[src/rtl/down_timer_ctrl_pkg.sv]
// Shared definitions for the countdown timer controller.
//   timer_state_e  : controller state encoding (IDLE / RUN / PAUSE)
//   DEFAULT_WIDTH  : default bit width of the count and load values
//   DEFAULT_ECNT_W : default bit width of the expiry event counter
package down_timer_ctrl_pkg;

  typedef enum logic [1:0] {
    ST_IDLE  = 2'b00,
    ST_RUN   = 2'b01,
    ST_PAUSE = 2'b10
  } timer_state_e;

  localparam int DEFAULT_WIDTH  = 4;
  localparam int DEFAULT_ECNT_W = 4;

endpackage

[src/rtl/down_timer_ctrl_counter.sv]
// Loadable WIDTH-bit down counter that saturates at zero.
// Ports:
//   clk, reset : clock (rising edge) and asynchronous active-high reset
//   clr        : force the count to zero (highest priority)
//   load       : load load_val
//   load_val   : value to load
//   en         : decrement by one, unless already zero
//   q          : current count (registered)
//   zero       : high while q == 0
module down_counter_load #(
  parameter int WIDTH = 4
) (
  input  logic             clk,
  input  logic             reset,
  input  logic             clr,
  input  logic             load,
  input  logic [WIDTH-1:0] load_val,
  input  logic             en,
  output logic [WIDTH-1:0] q,
  output logic             zero
);

  logic [WIDTH-1:0] q_q;
  logic [WIDTH-1:0] q_d;

  always_comb begin
    q_d = q_q;
    if (clr) begin
      q_d = '0;
    end else if (load) begin
      q_d = load_val;
    end else if (en && (q_q != '0)) begin
      q_d = q_q - WIDTH'(1);
    end
  end

  always_ff @(posedge clk or posedge reset) begin
    if (reset) begin
      q_q <= '0;
    end else begin
      q_q <= q_d;
    end
  end

  assign q    = q_q;
  assign zero = (q_q == '0);

endmodule

[src/rtl/down_timer_ctrl.sv]
// Programmable countdown timer controller with pause/resume and auto-reload.
// Ports:
//   clk, reset  : clock (rising edge) and asynchronous active-high reset
//   start       : IDLE -> load and run; PAUSE -> resume
//   stop        : RUN -> pause (or abort in the terminal cycle); PAUSE -> IDLE
//   load_val    : start / reload value
//   auto_reload : at terminal count, reload and keep running when high
//   q           : current count (registered)
//   busy        : high in RUN or PAUSE
//   done        : one-cycle pulse in the cycle q first holds 0 in RUN
//   expire_cnt  : number of done pulses, wrapping
module down_timer_ctrl
  import down_timer_ctrl_pkg::*;
#(
  parameter int WIDTH  = DEFAULT_WIDTH,
  parameter int ECNT_W = DEFAULT_ECNT_W
) (
  input  logic              clk,
  input  logic              reset,
  input  logic              start,
  input  logic              stop,
  input  logic [WIDTH-1:0]  load_val,
  input  logic              auto_reload,
  output logic [WIDTH-1:0]  q,
  output logic              busy,
  output logic              done,
  output logic [ECNT_W-1:0] expire_cnt
);

  timer_state_e      state_q, state_d;
  logic              busy_q, busy_d;
  logic              done_q, done_d;
  logic [ECNT_W-1:0] expire_cnt_q, expire_cnt_d;

  logic             cnt_clr;
  logic             cnt_load;
  logic             cnt_en;
  logic [WIDTH-1:0] cnt_q;
  logic             cnt_zero;

  down_counter_load #(
    .WIDTH (WIDTH)
  ) u_counter (
    .clk      (clk),
    .reset    (reset),
    .clr      (cnt_clr),
    .load     (cnt_load),
    .load_val (load_val),
    .en       (cnt_en),
    .q        (cnt_q),
    .zero     (cnt_zero)
  );

  // done is raised on the edge where the count arrives at zero, either by
  // decrementing from 1 or by (re)loading a zero value.
  always_comb begin
    state_d  = state_q;
    cnt_clr  = 1'b0;
    cnt_load = 1'b0;
    cnt_en   = 1'b0;
    done_d   = 1'b0;
    case (state_q)
      ST_IDLE: begin
        if (start && !stop) begin
          cnt_load = 1'b1;
          state_d  = ST_RUN;
          done_d   = (load_val == '0);
        end
      end
      ST_RUN: begin
        if (!cnt_zero) begin
          if (stop) begin
            state_d = ST_PAUSE;
          end else begin
            cnt_en = 1'b1;
            done_d = (cnt_q == WIDTH'(1));
          end
        end else begin
          // Terminal cycle: stop wins over auto-reload.
          if (stop) begin
            state_d = ST_IDLE;
          end else if (auto_reload) begin
            cnt_load = 1'b1;
            done_d   = (load_val == '0);
          end else begin
            state_d = ST_IDLE;
          end
        end
      end
      ST_PAUSE: begin
        if (stop) begin
          state_d = ST_IDLE;
          cnt_clr = 1'b1;
        end else if (start) begin
          state_d = ST_RUN;
        end
      end
      default: begin
        state_d = ST_IDLE;
        cnt_clr = 1'b1;
      end
    endcase
    busy_d       = (state_d != ST_IDLE);
    expire_cnt_d = expire_cnt_q + {{(ECNT_W-1){1'b0}}, done_d};
  end

  always_ff @(posedge clk or posedge reset) begin
    if (reset) begin
      state_q      <= ST_IDLE;
      busy_q       <= 1'b0;
      done_q       <= 1'b0;
      expire_cnt_q <= '0;
    end else begin
      state_q      <= state_d;
      busy_q       <= busy_d;
      done_q       <= done_d;
      expire_cnt_q <= expire_cnt_d;
    end
  end

  assign q          = cnt_q;
  assign busy       = busy_q;
  assign done       = done_q;
  assign expire_cnt = expire_cnt_q;

endmodule

[config.mk]
export PLATFORM = asap7
export DESIGN_NAME = down_timer_ctrl
export DESIGN_NICKNAME = d
export VERILOG_FILES = /design/src/rtl/down_timer_ctrl_pkg.sv /design/src/rtl/down_timer_ctrl_counter.sv /design/src/rtl/down_timer_ctrl.sv
export SDC_FILE = /design/constraint.sdc
export NUM_CORES = 1
export LEC_CHECK = 0
export BUFFER_PORTS_ARGS = -buffer_cell BUFx2_ASAP7_75t_R
export CAP_MARGIN = 30
export CORE_MARGIN = 1
export CORE_UTILIZATION = 57
export CORNER = TC
export DETAILED_ROUTE_END_ITERATION = 10
export GPL_ROUTABILITY_DRIVEN = 0
export PLACE_DENSITY_LB_ADDON = 0.12
export SETUP_SLACK_MARGIN = 5.0
export SLEW_MARGIN = 0
export SYNTH_ARGS = -nofsm -noshare
export SYNTH_HDL_FRONTEND = slang
export SYNTH_SLANG_ARGS = --single-unit
[constraint.sdc]
# times in ps, capacitances in fF
create_clock -name clk -period 683 [get_ports clk]
set_input_delay 170.75 -clock clk [delete_from_list [all_inputs] [get_ports clk]]
set_output_delay 170.75 -clock clk [all_outputs]
set_load 5 [all_outputs]
Word level (Yosys, flattened, before mapping)
Cells that the tools add are included.
{ "classes": {"reduce_logical": 10, "eq_ne": 3, "add_sub_neg": 2, "n_mux": 27} }
{ "ops": {"columns": ["operator", "n"], "rows": [
  ["$mux W2", 7],
  ["$mux W1", 13],
  ["$mux W4", 3],
  ["$logic_not A4 Y1", 2],
  ["$pmux W1 S2", 3],
  ["$pmux W2 S3", 1],
  ["$add A4 B1 Y4", 1],
  ["$eq A4 B1 Y1 const B", 1],
  ["$reduce_bool A4 Y1", 1],
  ["$sub A4 B1 Y4 const B", 1],
  ["$reduce_bool A3 Y1", 1],
  ["$eq A2 B1 Y1 const B", 1],
  ["$eq A2 B2 Y1 const B", 1],
  ["$logic_and A1 B1 Y1", 2],
  ["$logic_not A2 Y1", 1],
  ["$reduce_bool A2 Y1", 1],
  ["$reduce_or A2 Y1", 1],
  ["$logic_not A1 Y1", 1]
]} }
{ "totals": {"out_inout_bits": 10, "inputBits": 9, "word_cells": 47, "register_bits": 12} }

Longest topological paths before layout
Gate-level depths: netlist (run 1).
{ "depth": {"ltp_word": 7, "mapped_depth": 6, "ltp_nobuf": 5} }

Modules after synthesis
A second synthesis (run 1) with hierarchy kept.
{ "hier_totals": {"hier_cells": 81, "hier_area_um2": 10.527} }
{ "by_module_without_submodules": {"columns": ["mod", "cells_per_inst", "seq_area_each_um2", "instances", "area_each_um2"], "rows": [
  ["down_timer_ctrl", 49, 3.033, 1, 6.590],
  ["down_counter_load", 32, 1.516, 1, 3.937]
]} }

Least setup slack after synthesis (run 1)
OpenSTA, ideal clock, no wires.
{ "synth_timing": {"kind": "input-to-reg", "startpoint": "input stop", "endpoint": "register expire_cnt_q[0], in the netlist expire_cnt[0]", "setup_slack_ps": 339.2, "cell_stages": 6, "setup_time_ps": 27.6, "n_path_buf": 1, "required_time_ps": 655.4, "t_arrival_ps": 316.2, "cell_sequence": "INVx1 AND4x2 AO33x2 BUFx6f AOI21x1 XNOR2x1"} }
{ "synth_via": {"elab_chain_len": 5, "word_cells_on_any_way": 8, "classes_between": "add/sub (1); mux (5); reduce/logical (2)"} }
{ "synth_rtl": {"columns": ["item", "line_no", "text"], "rows": [
  ["start: declaration", "down_timer_ctrl.sv:21", "input logic stop,"],
  ["$logic_not A1 Y1", "down_timer_ctrl.sv:64", "if (start && !stop) begin"],
  ["$logic_and A1 B1 Y1", "down_timer_ctrl.sv:64", null],
  ["$mux W1", "down_timer_ctrl.sv:64", null],
  ["$pmux W1 S2 (*)", "down_timer_ctrl.sv:62", "case (state_q)"],
  ["$add A4 B1 Y4 (*)", "down_timer_ctrl.sv:104", "expire_cnt_d = expire_cnt_q + {{(ECNT_W-1){1'b0}}, done_d};"],
  ["named net expire_cnt_d[0]", "down_timer_ctrl.sv:33", "logic [ECNT_W-1:0] expire_cnt_q, expire_cnt_d;"],
  ["end signal: assignment", "down_timer_ctrl.sv:117", "expire_cnt_q <= expire_cnt_d;"],
  ["end: declaration", "down_timer_ctrl.sv:33", null]
]} }
Mark *: on every way through the listed nets, which the timed path passes. The rest lies on a longest branch.
A chain may end at the register's enable or synchronous reset.

Worst setup path in the final report (run 1)
{ "layout_timing": {"startpoint": "register expire_cnt_q[0], in the netlist expire_cnt[0]", "endpoint": "output expire_cnt[0]"} }
{ "layout_lines": {"columns": ["item", "line_no", "text"], "rows": [
  ["end: declaration", "down_timer_ctrl.sv:27", "output logic [ECNT_W-1:0] expire_cnt"]
]} }
No word-level cell between the ends.

==> run metrics, run 1 <==
RR Startpoint u_counter.q[2]$_DFFE_PP0P_; wire per inst approximately 1.5 um; skew final around 2.7 ps; die height 6.33 um; area of the multi-input gates just under 5 um^2; GR Util All Layers 0.0710; Filler Cell Count 95; Slew headroom 0.688; root buffer cell BUFx2; worst min-delay path class reg2reg; PostCTS Resize Cnt 0; synth warn 1; max-cap viol count 0; grt total ovfl 0; TNS Setup 0 ps; H-tree Lvls 1; PD cells approximately 8000 nW/um^2; maximum number of pins on one net before global-route repair 13; core region area about 17 um^2; Routed WL 214 um; Syn Std Cell Area 10.7 um^2; Top Ports 19; Placed Instances 140; Crit Path Max Fanout 5; combinational power share 0.515; Finished Layout Cells between 100 and 150; fraction of registers with async set/reset 1.00; DRC 0; Fmax roughly 2800 MHz; Synth cell types 24; share of post-route cells with drive strength above 1 0.333; area leader, netlist DFFASRHQNx1; Max VDD drop between 1.5 and 2 mV; Clock Sinks 12; Post-CTS Hold Buffers 0; origin of the worst min-delay path u_counter.q[0]$_DFFE_PP0P_; P_int around 60 uW; final net count around 120; Area Growth Syn to Fin 27.3%; fin util 0.786; Clock Latency Late Sink 42 ps; Worst-Margin Slew ~100 ps; final hold vios 0; register area share after synthesis 0.426; vias per inst 6.20; Final Setup Violations 0; Synth Area per Inst between 0.1 and 0.15 um^2; Static Leak approximately 8.8 nW; CP Data Arrival Time 187 ps; worst reg-to-reg path cell count 5; port buffer count 18; flip-flop and latch area 4.55 um^2; Die W 6.33 um; most common flop cell mapped by yosys DFFASRHQNx1; unrepaired setup endpoints after global routing false; die area around 40 um^2; Hold WS between 80 and 90 ps; most common cell in the netlist INVx1; Switching Share 0.438; #FFs+latches synth 12; crit start category flop; critical path class reg2out; sequential share of power 0.330; vias post-DR 893; Worst Hold Endpoint u_counter.q[0]$_DFFE_PP0P_; status finished clean; Iteration-0 DRC Markers 39; Net Sw Power between 40 and 50 uW; DP HPWL between 150 and 200 um; clock tree buffer depth 2; number of slew-limit violations in the final report 0; clk slew on worst S/H paths around 23 ps; Critical Path End Type primary output; reg2reg end expire_cnt[1]$_DFF_PP0_; CTS tree built; fin crit period roughly 360 ps; Routed Antenna Nets 0; cell count after synthesis a little over 80; # Post-CTS Setup Buffers 0; num rows 15; top post-synthesis cells by area DFFASRHQNx1 43%, INVx1 9.8%, OA21x2 4.8%; period utilization 0.523; vias in the first global route 826; n_diodes 0; clock power share 0.154; Yosys top cell area share 0.426; total CTS buffers 3; Design Power 107 uW; R2R Setup Slk between 400 and 500 ps; first-pass GRT wire length ~360 um; initial core utilization 0.618; hold path depth 1; most frequent cells after synthesis 24 x INVx1, 12 x DFFASRHQNx1, 5 x OA21x2; DRT Pass-1 Iters 3; Crit path required time 512 ps
-- sequential cells by signal (all words and copies together), names as in the netlist --
| name | cells |
|---|---|
| busy | 1 |
| expire_cnt | 4 |
| done | 1 |
| state_q | 2 |
| u_counter.q | 4 |
-- kinds of logic after synthesis --
| logic type | count (synthesis) | share of synthesized area |
|---|---|---|
| buffers and inverters | 25 | 0.112 |
| AOI/OAI and AO/OA | 23 | 0.262 |
| and+or+nand+nor | 20 | 0.179 |
| DFF | 12 | 0.426 |
| xor gates and xnor gates | 1 | 0.0164 |
| other | 1 | 0.00410 |
-- area by class of cell --
cell class | count | area share
Tap cell | 30 | 0.0644
Tie cell | 12 | 0.0386
Multi-Input combinational cell | 44 | 0.359
Timing Repair Buffer | 18 | 0.0966
Clock buffer | 4 | 0.0290
Sequential cell | 12 | 0.335
Inverter | 24 | 0.0773
-- power groups by stage --
stage	registers [mW]	clock network [mW]	logic [mW]
final	0.0353	0.0165	0.0550
after global routing	0.0358	0.0174	0.0569
after CTS	0.0351	0.0166	0.0549
after detailed placement	0.0357	0	0.0545
after global placement	0.0355	0	0.0541
after floorplan	0.0345	0	0.0440
-- how the worst max path moves through the flow --
stage                            startpoint                      end  slack [ps]  depth (start not counted)
floorplan                              stop  expire_cnt[0]$_DFF_PP0_         339                          6
global placement                       stop  expire_cnt[0]$_DFF_PP0_         317                          6
detailed placement                     stop  expire_cnt[0]$_DFF_PP0_         312                          6
CTS                 expire_cnt[0]$_DFF_PP0_            expire_cnt[0]         327                          2
global route        expire_cnt[0]$_DFF_PP0_            expire_cnt[0]         321                          2
finish              expire_cnt[0]$_DFF_PP0_            expire_cnt[0]         326                          2
-- stage by stage --
step           worst slack (ps)  cell area [um^2]
2_1_floorplan               339              11.2
3_3_place_gp                317              13.2
3_5_place_dp                312              13.2
4_1_cts                     327              13.6
5_1_grt                     321              13.6
6_report                    326              13.6
-- routing by layer --
metal | share of wire | track usage | vias up | wire, um
M7 | 0 | 0 | - | 0
M2 | 0.34 | 0.146 | 466 | 72
M4 | 0.12 | 0.0340 | 12 | 25
M3 | 0.50 | 0.137 | 83 | 106
M1 | - | - | 332 | -
M6 | 0 | 0 | 0 | 0
M5 | 0.042 | 0.0337 | 0 | 9
-- cells in the final DEF (no fill, tap or decap) --
cell type / netlist / routed
DFFASRHQNx1: 12 / 12
AO21x2: 2 / 2
AND2x2: 2 / 2
AND4x2: 1 / 1
BUFx8: 0 / 1
XNOR2x1: 1 / 1
INVx1: 24 / 24
AO222x2: 1 / 1
OR2x2: 2 / 2
AO33x2: 1 / 1
BUFx2: 0 / 21
AOI21x1: 2 / 2
AND3x1: 3 / 3
AO21x1: 3 / 3
TIEHIx1: 1 / 12
AO32x1: 4 / 4
AO31x2: 1 / 1
OA21x2: 5 / 5
NOR2x1: 3 / 3
AND2x4: 1 / 1
OR3x1: 3 / 3
AO221x1: 3 / 3
OR4x1: 3 / 3
AND4x1: 2 / 2
AO22x1: 1 / 1
-- worst max-delay path: stages (launching register included) --
cell and delay (ps):
DFFASRHQNx1 79, INVx1 30, BUFx2 35
(Power assumes the default switching activity.)
==> run 2, diff against run 1 <==
Settings changed: ABC_AREA set to 1, CORE_ASPECT_RATIO set to 1.4, CORE_UTILIZATION 57 to 55.
Clock period 683 ps to 372 ps, I/O delays scaled along.
==> run 2 against run 1 <==
Against the previous run:
- global-route usage down 1.1 points
- sequential power grew 110%
- worst hold slack got worse by 9.4 ps
- clock power is 21% higher
- core utilization down 8.3 points
==> run metrics, run 2 <==
worst reg-to-reg path cell count 7; fraction of registers with async set/reset 1.00; vias in the first global route a little over 900; most frequent cells after synthesis 18 x INVx1, 17 x NOR2x1, 12 x DFFASRHQNx1; CP Data Arrival Time ~180 ps; wire per inst between 1 and 1.5 um; Final Setup Violations 0; Routed Antenna Nets 0; crit start category flop; cell area after layout roughly 16 um^2; Design Power approximately 240 uW; TNS Setup 0 ps; DP HPWL between 150 and 200 um; first-pass GRT wire length 353 um; number of slew-limit violations in the final report 0; Final WS setup approximately 94 ps; DRT Pass-1 Iters 2; final hold vios 0; Post-CTS Hold Buffers 0; clock tree buffer depth 2; PostCTS Resize Cnt 0; most common flop cell mapped by yosys DFFASRHQNx1; Synth Area per Inst around 0.13 um^2; Area after DPL 16.2 um^2; Iteration-0 DRC Markers 5; unrepaired setup endpoints after global routing false; status finished clean; PD cells between 10,000 and 15,000 nW/um^2; Slew headroom 0.684; hold path depth 1; worst min-delay path class reg2reg; final net count roughly 140; cell count after synthesis approximately 100; CP Cell Sequence INVx2 > BUFx2; Placed Instances between 150 and 200; CP Depth 2; vias post-DR between 800 and 900; grt total ovfl 0; CTS tree built; Max VDD drop roughly 5.5 mV; P_int approximately 120 uW; Yosys top cell area share 0.346; sequential share of power 0.298; max-cap viol count 0; Clock Latency Late Sink about 40 ps; core region area between 20 and 25 um^2; reg2reg end u_counter.q[3]$_DFFE_PP0P_; DRC 0; fin util 0.704; Area Growth Syn to Fin 24.6%; register area share after synthesis 0.346; Static Leak slightly above 10 nW; vias per inst 4.96; # Post-CTS Setup Buffers 0; Syn Std Cell Area 13.1 um^2; R2R Setup Slk approximately 95 ps; Synth cell types 21; slowest CP cell DFFASRHQNx1; RR Startpoint u_counter.q[0]$_DFFE_PP0P_; Crit Path Max Fanout 4; crit path launch u_counter.q[0]$_DFFE_PP0P_; die height just under 8 um; Critical Path End Type primary output; Clock Sinks 12; Net Sw Power approximately 120 uW; H-tree Lvls 1; most common cell in the netlist INVx1; root buffer cell BUFx2; Switching Share 0.504; Bufs and invs on worst path 2; initial core utilization 0.565; period utilization 0.746; Routed WL roughly 200 um; Die W 6.13 um; Worst path top cell family by delay flip-flops; CP endpoint q[0]; #FFs+latches synth 12; top post-synthesis cells by area DFFASRHQNx1 35%, NOR2x1 11%, OAI21x1 8.0%; maximum number of pins on one net before global-route repair 13; Finished Layout Cells ~180; n_diodes 0; skew final around 2.6 ps; share of post-route cells with drive strength above 1 0.331; most frequent cells in the layout 21 x BUFx2, 18 x INVx1, 17 x NOR2x1; GR Util All Layers 0.0601; Placement Setup Slack between 60 and 70 ps; die area between 40 and 50 um^2; critical path class reg2out; Hold WS between 70 and 80 ps; combinational power share 0.621; fin crit period roughly 280 ps; crit-path max cell delay 86 ps; port buffer count 18; area leader, netlist DFFASRHQNx1; Worst-Margin Slew around 100 ps; clock power share 0.081; total CTS buffers 3; commonest non-fill, non-tap cell in the layout BUFx2; Fmax around 3600 MHz; synth warn 1; clk slew on worst S/H paths 20 ps; Top Ports 19; num rows 21; Crit path required time approximately 280 ps
## run 2: cell types whose count changed in the layout (fill, tap and decap cells not counted), moves of 4 or more
cell	change
AO32x1	-4
INVx1	-6
NAND2x1	+8
NAND2x2	+6
NAND3x1	+5
NOR2x1	+14
OA21x2	-4
OAI21x1	+9
XOR2x2	+4
## run 2: worst min path at each step
stage	startpoint	to	slack, ps
after floorplan	u_counter.q[3]$_DFFE_PP0P_	u_counter.q[3]$_DFFE_PP0P_	67
after CTS	u_counter.q[3]$_DFFE_PP0P_	u_counter.q[3]$_DFFE_PP0P_	71
after detailed placement	u_counter.q[3]$_DFFE_PP0P_	u_counter.q[3]$_DFFE_PP0P_	72
after global routing	reset	expire_cnt[1]$_DFF_PP0_	73
after global placement	u_counter.q[3]$_DFFE_PP0P_	u_counter.q[3]$_DFFE_PP0P_	70
final	u_counter.q[3]$_DFFE_PP0P_	u_counter.q[3]$_DFFE_PP0P_	72
## run 2: final cells by class
cell class	instances	area, um^2
Multi-Input combinational cell	66	7.46
Fill cell	144	6.90
Sequential cell	12	4.55
Timing Repair Buffer	18	1.31
Tap cell	42	1.22
Inverter	22	1.08
Tie cell	12	0.525
Clock buffer	3	0.219
## run 2: power by group through the flow
| stage | Sequential [mW] | Clock (mW) | Combinational (mW) |
|---|---|---|---|
| final | 0.0729 | 0.0199 | 0.152 |
| after global routing | 0.0743 | 0.0210 | 0.159 |
| after CTS | 0.0731 | 0.0202 | 0.154 |
| after detailed placement | 0.0742 | 0 | 0.153 |
| after global placement | 0.0736 | 0 | 0.152 |
| after floorplan | 0.0718 | 0 | 0.129 |
## run 2: cells by family (layout without fill, tap and decap cells)
logic type / count (synthesis) / after routing / share of synthesized area
AO/OA/AOI/OAI: 16 / 16 / 0.139
XOR/XNOR: 5 / 5 / 0.0610
buffers and inverters: 22 / 43 / 0.0821
flip-flops: 12 / 12 / 0.346
other: 1 / 12 / 0.00333
AND/OR/NAND/NOR: 45 / 45 / 0.368
## run 2: metal layers
layer | global-route usage | vias to the layer above | routed length [um]
M1 | - | 357 | -
M5 | 0.0292 | 0 | 11
M4 | 0.0223 | 14 | 13
M6 | 0 | 0 | 0
M2 | 0.0993 | 469 | 63
M3 | 0.140 | 28 | 112
M7 | 0 | - | 0
==> run 3, diff against run 2 <==
Settings changed: ABC_AREA 1 to 0, CORE_ASPECT_RATIO 1.4 to not set, CORE_UTILIZATION 55 to 48.
Clock period 372 ps to 230 ps, I/O delays scaled along.
==> run 3 against run 2 <==
Against the previous run:
- the flow now finishes with violations (negative setup slack)
- combinational power rose by 70%
- non-clock buffer count rose by 27
- count of clock-buffer cells in the layout rose by 1
- critical path depth rose by 3
- die area fell by 5.5%
- via count rose by 12%
- worst hold slack got worse by 39 ps
- core utilization rose by 8.5 points
- total power rose by 66%
- global-route usage rose by 1.2 points
- critical endpoint is now u_counter.q[1]$_DFFE_PP0P_
- largest cell class unchanged
==> run metrics, run 3 (same netlist as run 1, synthesis figures left out) <==
final hold vios 0; period utilization 1.05; Slew headroom 0.686; Placement Setup Slack -12.5 ps; slowest CP cell DFFASRHQNx1; Hold WS approximately 33 ps; fin crit period roughly 240 ps; core region area between 20 and 25 um^2; cell area after layout 16.8 um^2; commonest non-fill, non-tap cell in the layout BUFx3; Top Ports 19; DRT Pass-1 Iters 3; Finished Layout Cells between 150 and 200; maximum number of pins on one net before global-route repair 13; Crit Path Max Fanout 3; PD cells ~24,000 nW/um^2; wire length on M4 about 20 um; Clock Latency Late Sink about 42 ps; Clock Sinks 12; Crit path required time about 270 ps; GR Util All Layers 0.0725; n_diodes 0; worst min-delay path class in2async; number of slew-limit violations in the final report 0; skew final ~2.5 ps; status finished, violations left; port buffer count 18; Design Power about 410 uW; most frequent cells in the layout 23 x BUFx3, 17 x INVx1, 16 x BUFx2; vias in the first global route ~940; Static Leak approximately 14 nW; final net count approximately 150; violated checks negative setup slack; die height ~6.7 um; Die W 6.72 um; Routed WL approximately 240 um; crit start category flop; clk slew on worst S/H paths about 24 ps; Max VDD drop 9.43 mV; Worst-Margin Slew ~100 ps; Fmax 4150 MHz; DRC 0; num rows 17; Final Setup Violations 11; initial core utilization 0.501; max-cap viol count 0; M3 WL post-DR between 100 and 150 um; critical path class reg2reg; Area after DPL roughly 15 um^2; Area Growth Syn to Fin 57.5%; share of post-route cells with drive strength above 1 0.518; Routed Antenna Nets 0; first-pass GRT wire length just over 400 um; root buffer cell BUFx2; total CTS buffers 3; crit-path max cell delay between 70 and 80 ps; H-tree Lvls 1; vias per inst about 5.6; Filler Cell Count between 100 and 150; die area around 45 um^2; CP Data Arrival Time around 280 ps; vias post-DR just under 1,000; Critical Path End Type flop; unrepaired setup endpoints after global routing true; DP HPWL 171 um; grt total ovfl 0; WL M2 about 90 um; Placed Instances 163; Final WS setup -10.8 ps; wire per inst 1.35 um; clock tree buffer depth 2; CTS tree built; CP Cell Sequence BUFx3 > OR3x1 > AO31x2 > AO32x1 > AO222x2; Iteration-0 DRC Markers 19
## run 3: metal layers
| metal | part of all wire | GRT usage | vias up |
|---|---|---|---|
| M5 | 0.017 | 0.0199 | 0 |
| M4 | 0.084 | 0.0340 | 9 |
| M2 | 0.38 | 0.160 | 526 |
| M3 | 0.51 | 0.141 | 52 |
| M7 | 0 | 0 | - |
| M1 | - | - | 386 |
| M6 | 0 | 0 | 0 |
## run 3: area by class of cell
type	instances	area [um^2]	area share
multi-input cells	44	4.90	0.291
flip-flops and latches	12	4.55	0.271
repair buffers	45	4.27	0.254
inverters	24	1.18	0.0703
well taps	34	0.991	0.0590
tie cells	12	0.525	0.0312
clock buffers	4	0.394	0.0234
## run 3: worst paths after layout
check | slack (ps) | start | to | depth (start not counted)
min reg2reg | 74 | expire_cnt[0]$_DFF_PP0_ | expire_cnt[0]$_DFF_PP0_ | 2
max | -11 | state_q[0]$_DFF_PP0_ | u_counter.q[1]$_DFFE_PP0P_ | 5
max in group asynchronous | 173 | reset | expire_cnt[0]$_DFF_PP0_ | 2
max reg2reg | -11 | state_q[0]$_DFF_PP0_ | u_counter.q[1]$_DFFE_PP0P_ | 5
min in group clk | 35 | load_val[3] | u_counter.q[3]$_DFFE_PP0P_ | 2
min | 33 | reset | expire_cnt[3]$_DFF_PP0_ | 2
## run 3: where the power goes
part           switching [mW]  total (mW)  leakage (nW)  internal [mW]
clock network          0.0224      0.0502         0.443         0.0278
registers              0.0159      0.0973          1.91         0.0814
logic                   0.121       0.259          11.7          0.138
total                   0.159       0.407          14.0          0.247
## run 3: worst max-delay path, delay by kind of cell, from the launching register on
| family | cells | cell delay [ps] |
|---|---|---|
| AOI/OAI and AO/OA | 3 | 101 |
| and+or+nand+nor | 1 | 33 |
| DFF | 1 | 73 |
| buffers and inverters | 1 | 27 |
## run 3: timing repair
item / in CTS / in global routing
setup endpoints to repair: 14 / 16
hold endpoints to repair: 0 / 0
hold buffers: 0 / 0
gates resized for setup: 13 / 12
pin swaps: 3 / 3
setup buffers: 7 / 1
## run 3: per-stage QoR
stage / setup TNS [ps] / utilization
2_1_floorplan: -125 / -
3_3_place_gp: -64.8 / 0.708
3_5_place_dp: -72.2 / 0.708
4_1_cts: -70.9 / 0.769
5_1_grt: -153 / 0.789
6_report: -74.5 / 0.789
